### config.mk
export PLATFORM = ihp-sg13g2
export DESIGN_NAME = adder_bist_8bit
export DESIGN_NICKNAME = d
export VERILOG_FILES = /design/src/rtl/adder_bist_pkg.sv /design/src/rtl/adder_bist_flex_counter.sv /design/src/rtl/adder_bist_8bit.sv
export SDC_FILE = /design/constraint.sdc
export NUM_CORES = 1
export LEC_CHECK = 0
export BUFFER_PORTS_ARGS = -buffer_cell sg13g2_buf_2
export CAP_MARGIN = 20
export CORE_MARGIN = 20
export CORE_UTILIZATION = 34
export DETAILED_ROUTE_END_ITERATION = 16
export PLACE_DENSITY_LB_ADDON = 0.12
export RECOVER_POWER = 100
export SLEW_MARGIN = 20
export SYNTH_ARGS = -nofsm -noshare
export SYNTH_HDL_FRONTEND = slang
export SYNTH_SLANG_ARGS = --single-unit
### constraint.sdc
create_clock -name clk -period 1.7 [get_ports clk]
set_input_delay 0.255 -clock clk [delete_from_list [all_inputs] [get_ports clk]]
set_output_delay 0.255 -clock clk [all_outputs]
set_load 0.01 [all_outputs]
### src/rtl/adder_bist_pkg.sv
// Shared types and constants for the adder BIST driver/checker.
// Case vector is {carry_in, b, a}.
package adder_bist_pkg;

   typedef enum logic [1:0] {
      IDLE,
      SETTLE,
      CHECK,
      DONE
   } state_t;

   localparam int NUM_CASE_BITS = 17;
   localparam int ERR_CNT_BITS  = 18;

   localparam logic [NUM_CASE_BITS-1:0] LAST_CASE = 17'h1FFFF;

endpackage

### src/rtl/adder_bist_flex_counter.sv
// Up-counter with synchronous clear; flags when count equals rollover_val.
// Wraps to zero after the rollover value.
module flex_counter #(
   parameter int NUM_CNT_BITS = 4
) (
   input  logic                    clk,
   input  logic                    n_rst,
   input  logic                    clear,
   input  logic                    count_enable,
   input  logic [NUM_CNT_BITS-1:0] rollover_val,
   output logic                    rollover_flag
);

   logic [NUM_CNT_BITS-1:0] count;

   always_ff @(posedge clk) begin
      if (!n_rst) begin
         count <= '0;
      end else if (clear) begin
         count <= '0;
      end else if (count_enable) begin
         if (count == rollover_val) begin
            count <= '0;
         end else begin
            count <= count + 1'b1;
         end
      end
   end

   assign rollover_flag = (count == rollover_val);

endmodule

### src/rtl/adder_bist_8bit.sv
// Exhaustive self-test sweep for the adder: drives every {cin,b,a} case,
// waits the settle time, then checks sum/overflow against a 9-bit golden sum.
module adder_bist_8bit
   import adder_bist_pkg::*;
#(
   parameter int NUM_BITS      = 8,
   parameter int SETTLE_CYCLES = 1
) (
   input  logic                    clk,
   input  logic                    n_rst,
   input  logic                    start,
   output logic [NUM_BITS-1:0]     a_out,
   output logic [NUM_BITS-1:0]     b_out,
   output logic                    carry_in_out,
   input  logic [NUM_BITS-1:0]     sum_in,
   input  logic                    overflow_in,
   output logic                    busy,
   output logic                    done,
   output logic                    pass,
   output logic [ERR_CNT_BITS-1:0] error_count,
   output logic                    first_fail_valid,
   output logic [2*NUM_BITS:0]     first_fail_case
);

   localparam int CW = 2 * NUM_BITS + 1;
   localparam int TW = (SETTLE_CYCLES > 1) ? $clog2(SETTLE_CYCLES) : 1;
   localparam logic [CW-1:0] LAST = '1;

   state_t          state;
   logic [CW-1:0]   case_q;
   logic [NUM_BITS:0] golden;
   logic            mismatch;
   logic            settle_done;

   assign a_out        = case_q[NUM_BITS-1:0];
   assign b_out        = case_q[2*NUM_BITS-1:NUM_BITS];
   assign carry_in_out = case_q[2*NUM_BITS];

   // Full-width sum so the carry out is compared, not dropped.
   assign golden = {1'b0, a_out}
                 + {1'b0, b_out}
                 + {{NUM_BITS{1'b0}}, carry_in_out};

   assign mismatch = (golden[NUM_BITS-1:0] != sum_in)
                  || (golden[NUM_BITS] != overflow_in);

   flex_counter #(
      .NUM_CNT_BITS(TW)
   ) u_settle (
      .clk          (clk),
      .n_rst        (n_rst),
      .clear        (state != SETTLE),
      .count_enable (state == SETTLE),
      .rollover_val (TW'(SETTLE_CYCLES - 1)),
      .rollover_flag(settle_done)
   );

   always_ff @(posedge clk) begin
      if (!n_rst) begin
         state            <= IDLE;
         case_q           <= '0;
         busy             <= 1'b0;
         done             <= 1'b0;
         pass             <= 1'b0;
         error_count      <= '0;
         first_fail_valid <= 1'b0;
         first_fail_case  <= '0;
      end else begin
         unique case (state)
            IDLE, DONE: begin
               if (start) begin
                  state            <= SETTLE;
                  case_q           <= '0;
                  error_count      <= '0;
                  first_fail_valid <= 1'b0;
                  done             <= 1'b0;
                  pass             <= 1'b0;
                  busy             <= 1'b1;
               end
            end
            SETTLE: begin
               if (settle_done) begin
                  state <= CHECK;
               end
            end
            CHECK: begin
               if (mismatch) begin
                  if (error_count != '1) begin
                     error_count <= error_count + 1'b1;
                  end
                  if (!first_fail_valid) begin
                     first_fail_valid <= 1'b1;
                     first_fail_case  <= case_q;
                  end
               end
               // Terminal test precedes the increment so the sweep never wraps.
               if (case_q == LAST) begin
                  state <= DONE;
                  busy  <= 1'b0;
                  done  <= 1'b1;
                  pass  <= (error_count == '0) && !mismatch;
               end else begin
                  case_q <= case_q + 1'b1;
                  state  <= SETTLE;
               end
            end
         endcase
      end
   end

endmodule

==> flow_summary.toml <==
[placement]
dp_hpwl_mm = 14.6
numPortBuffers = 67
gp_congestion = 0.490
dpl-instance-area_um2 = 8930
dpl.cell_count = 734

[detailed_routing]
drt.antenna.violating_nets = 0
vias = 4353
drc = 0
wl_metal3_mm = 8.65
drt-total-wl_mm = 18.5
viasPerCell = 5.62
wl_metal4_um = 433
drt_iter0_drc = 183
metal2_length_mm = 9.36
wire_per_inst_um = 23.8
dr.pass1.iters = 4

[worst_setup_path]
crit_arrival_ns = 2.05
cp_max_fo = 6
r2r-start = "case_q[8]$_SDFFE_PN0P_"
r2r-end = "error_count[16]$_SDFFE_PN0P_"
start_kind = "flip-flop"
reg2reg_depth = 12
startpoint = "case_q[8]$_SDFFE_PN0P_"
path_class = "flip-flop to flip-flop"
r2r_slack_ns = -0.18
worstPathRequired_ns = 1.87
worstSetupEndpointType = "flip-flop"

[synthesis]
synth_area_leader_cell = "dfrbpq_1"
ys_seq_area_frac = 0.388
synth_top_area_share = 0.388
synth_cells = 525
ys_warn_count = 1
synthTopCellsByArea = "dfrbpq_1, nand3_1, nor2_1"
ys_seq_elements = 58
synth_area_um2 = 7320
yosysUniqueCellTypes = 35
synth.avg_cell_area_um2 = 13.9

[grt]
antenna_found_initial = 0
grt_max_degree = 17
grt_use_total = 0.0732
overflow = 0
grt_pass1_wl_mm = 28.7
grt_pass1_vias = 4413

[worst_hold_path]
worstHoldStart = "start"
hold-path-endpoint = "state[0]$_SDFFE_PN0P_"
hold_depth = 3
hold_path.class = "input port to flip-flop"

[sta]
maxSlewHeadroom = 0.872
final-max-slew-violation-count = 0
fmax_mhz = 533
grt_setup_unrepaired = "yes"
final_hold_viol_count = 0
fin_worst_skew_ns = 0.0108
setup_viol = 38
finalCritPeriodShare = 1.10
drv_fanout = 1
worstMarginPinSlew_ns = 0.322
min_period_ns = 1.88
setup_slack_ns = -0.178

[clock_tree]
htreeDepth = 4
root_buffer = "buf_8"
cts_made_buffers = 17
clock_latency_ns = 0.30
cts_tree = "built"
clkTransAtPathRegs_ns = 0.03
postCtsHoldBufs = 0
clockBufferDepth = 2
cts_sinks = 58

[layout]
multi_input_area_um2 = 3800
syn_to_final_growth_pct = 36.5
fin_cells = 775
final_common_cell = "buf_1"
drive_gt1_frac = 0.147
regArea_um2 = 2860
postLayoutCellArea_um2 = 9980
diodes = 0
fill_cells = 1336
mostFrequentLayoutCells = "buf_1, nand3_1, tiehi"
num-nets-final = 774

[floorplan]
num_rows = 38
core_area_um2 = 21000
die_w_um = 187
die-height_um = 187
die-area_um2 = 34900
start_util = 0.348
io_pins = 68
num_tap_cells = 0

[pwr]
power_mw = 4.10
powerDensity_nw_per_um2 = 410
ir_worst_vdd_mv = 6.39
p_leak_nw = 731

[status]
status = "complete, but fails checks"
violations = "fanout limit, setup timing"

[flow_run]
max-cap-violations = 0
## flip-flops by register name, summed over array words and instances (netlist names)
| register | flops |
|---|---|
| case_q | 17 |
| error_count | 18 |
| first_fail_case | 17 |
| done | 1 |
| busy | 1 |
| state | 2 |
| first_fail_valid | 1 |
| pass | 1 |
## worst max path at each step
| stage | to | slack, ns |
|---|---|---|
| 6_report | error_count[16]$_SDFFE_PN0P_ | -0.18 |
| 4_1_cts | error_count[8]$_SDFFE_PN0P_ | -0.13 |
| 3_3_place_gp | error_count[12]$_SDFFE_PN0P_ | -0.21 |
| 5_1_grt | error_count[5]$_SDFFE_PN0P_ | -0.30 |
| 3_5_place_dp | error_count[8]$_SDFFE_PN0P_ | -0.25 |
| 2_1_floorplan | error_count[16]$_SDFFE_PN0P_ | -0.03 |
## synthesized netlist by cell type (all sizes together)
master	instances
nor4	13
nand2b	8
o21ai	40
a22oi	15
nor3	10
a221oi	7
a21oi	40
dfrbpq	58
nand2	30
nand3b	3
buf	52
xnor2	14
nand3	69
mux2	3
nor2	56
nor2b	4
inv	30
or2	5
a21o	8
and2	18
and3	4
tiehi	1
nand4	27
and4	3
or4	1
or3	1
xor2	5
## through the flow
stage | utilization | setup WS, ns | TNS, ns | hold slack, ns
final | 0.475 | -0.178 | -4.20 | 0.190
after global routing | 0.475 | -0.299 | -10.79 | 0.192
after CTS | 0.470 | -0.128 | -3.24 | 0.183
after detailed placement | 0.424 | -0.250 | -7.64 | 0.284
after global placement | 0.424 | -0.211 | -6.17 | 0.288
after floorplan | - | -0.0250 | -0.0250 | 0.293
## cells by family (layout without fill, tap and decap cells)
| logic type | after synthesis | count (layout) | synth area share |
|---|---|---|---|
| other | 1 | 58 | 0.000992 |
| xor gates and xnor gates | 19 | 19 | 0.0377 |
| and+or+nand+nor | 252 | 252 | 0.312 |
| AOI/OAI and AO/OA | 110 | 110 | 0.150 |
| muxes | 3 | 3 | 0.00744 |
| DFF | 58 | 58 | 0.388 |
| buffers and inverters | 82 | 275 | 0.103 |
## routing by layer
metal / vias to the layer above / share of wire / track usage
Metal5: - / 0 / 0
Metal4: 0 / 0.023 / 0
Metal3: 75 / 0.47 / 0.125
Metal2: 1960 / 0.51 / 0.172
Metal1: 2318 / - / -
## power by group
group	switching [mW]	internal (mW)	total [mW]
clock	0.579	1.48	2.06
combinational	0.114	0.0655	0.179
sequential	0.00431	1.86	1.86
total	0.697	3.40	4.10
## worst max-delay path, stage by stage (launching register included)
cell	delay (ns)
dfrbpq_2	0.20
o21ai_1	0.12
a221oi_1	0.09
buf_2	0.10
o21ai_1	0.11
buf_2	0.12
o21ai_1	0.06
a221oi_1	0.21
xor2_1	0.19
and4_2	0.29
buf_2	0.12
o21ai_1	0.07
a21oi_2	0.06
## timing repair
action	in CTS	in global routing
setup buffers	7	7
pin swaps	33	30
gates resized for setup	26	27
setup endpoints to repair	50	54
## area by class of cell
cell class,instances,area share
Multi-Input combinational cell,384,0.381
Sequential cell,58,0.286
Timing Repair Buffer,213,0.190
Clock buffer,26,0.0816
Tie cell,58,0.0422
Inverter,30,0.0164
Clock inverter,6,0.00327
Note: power is estimated with default switching activity, not from simulation.
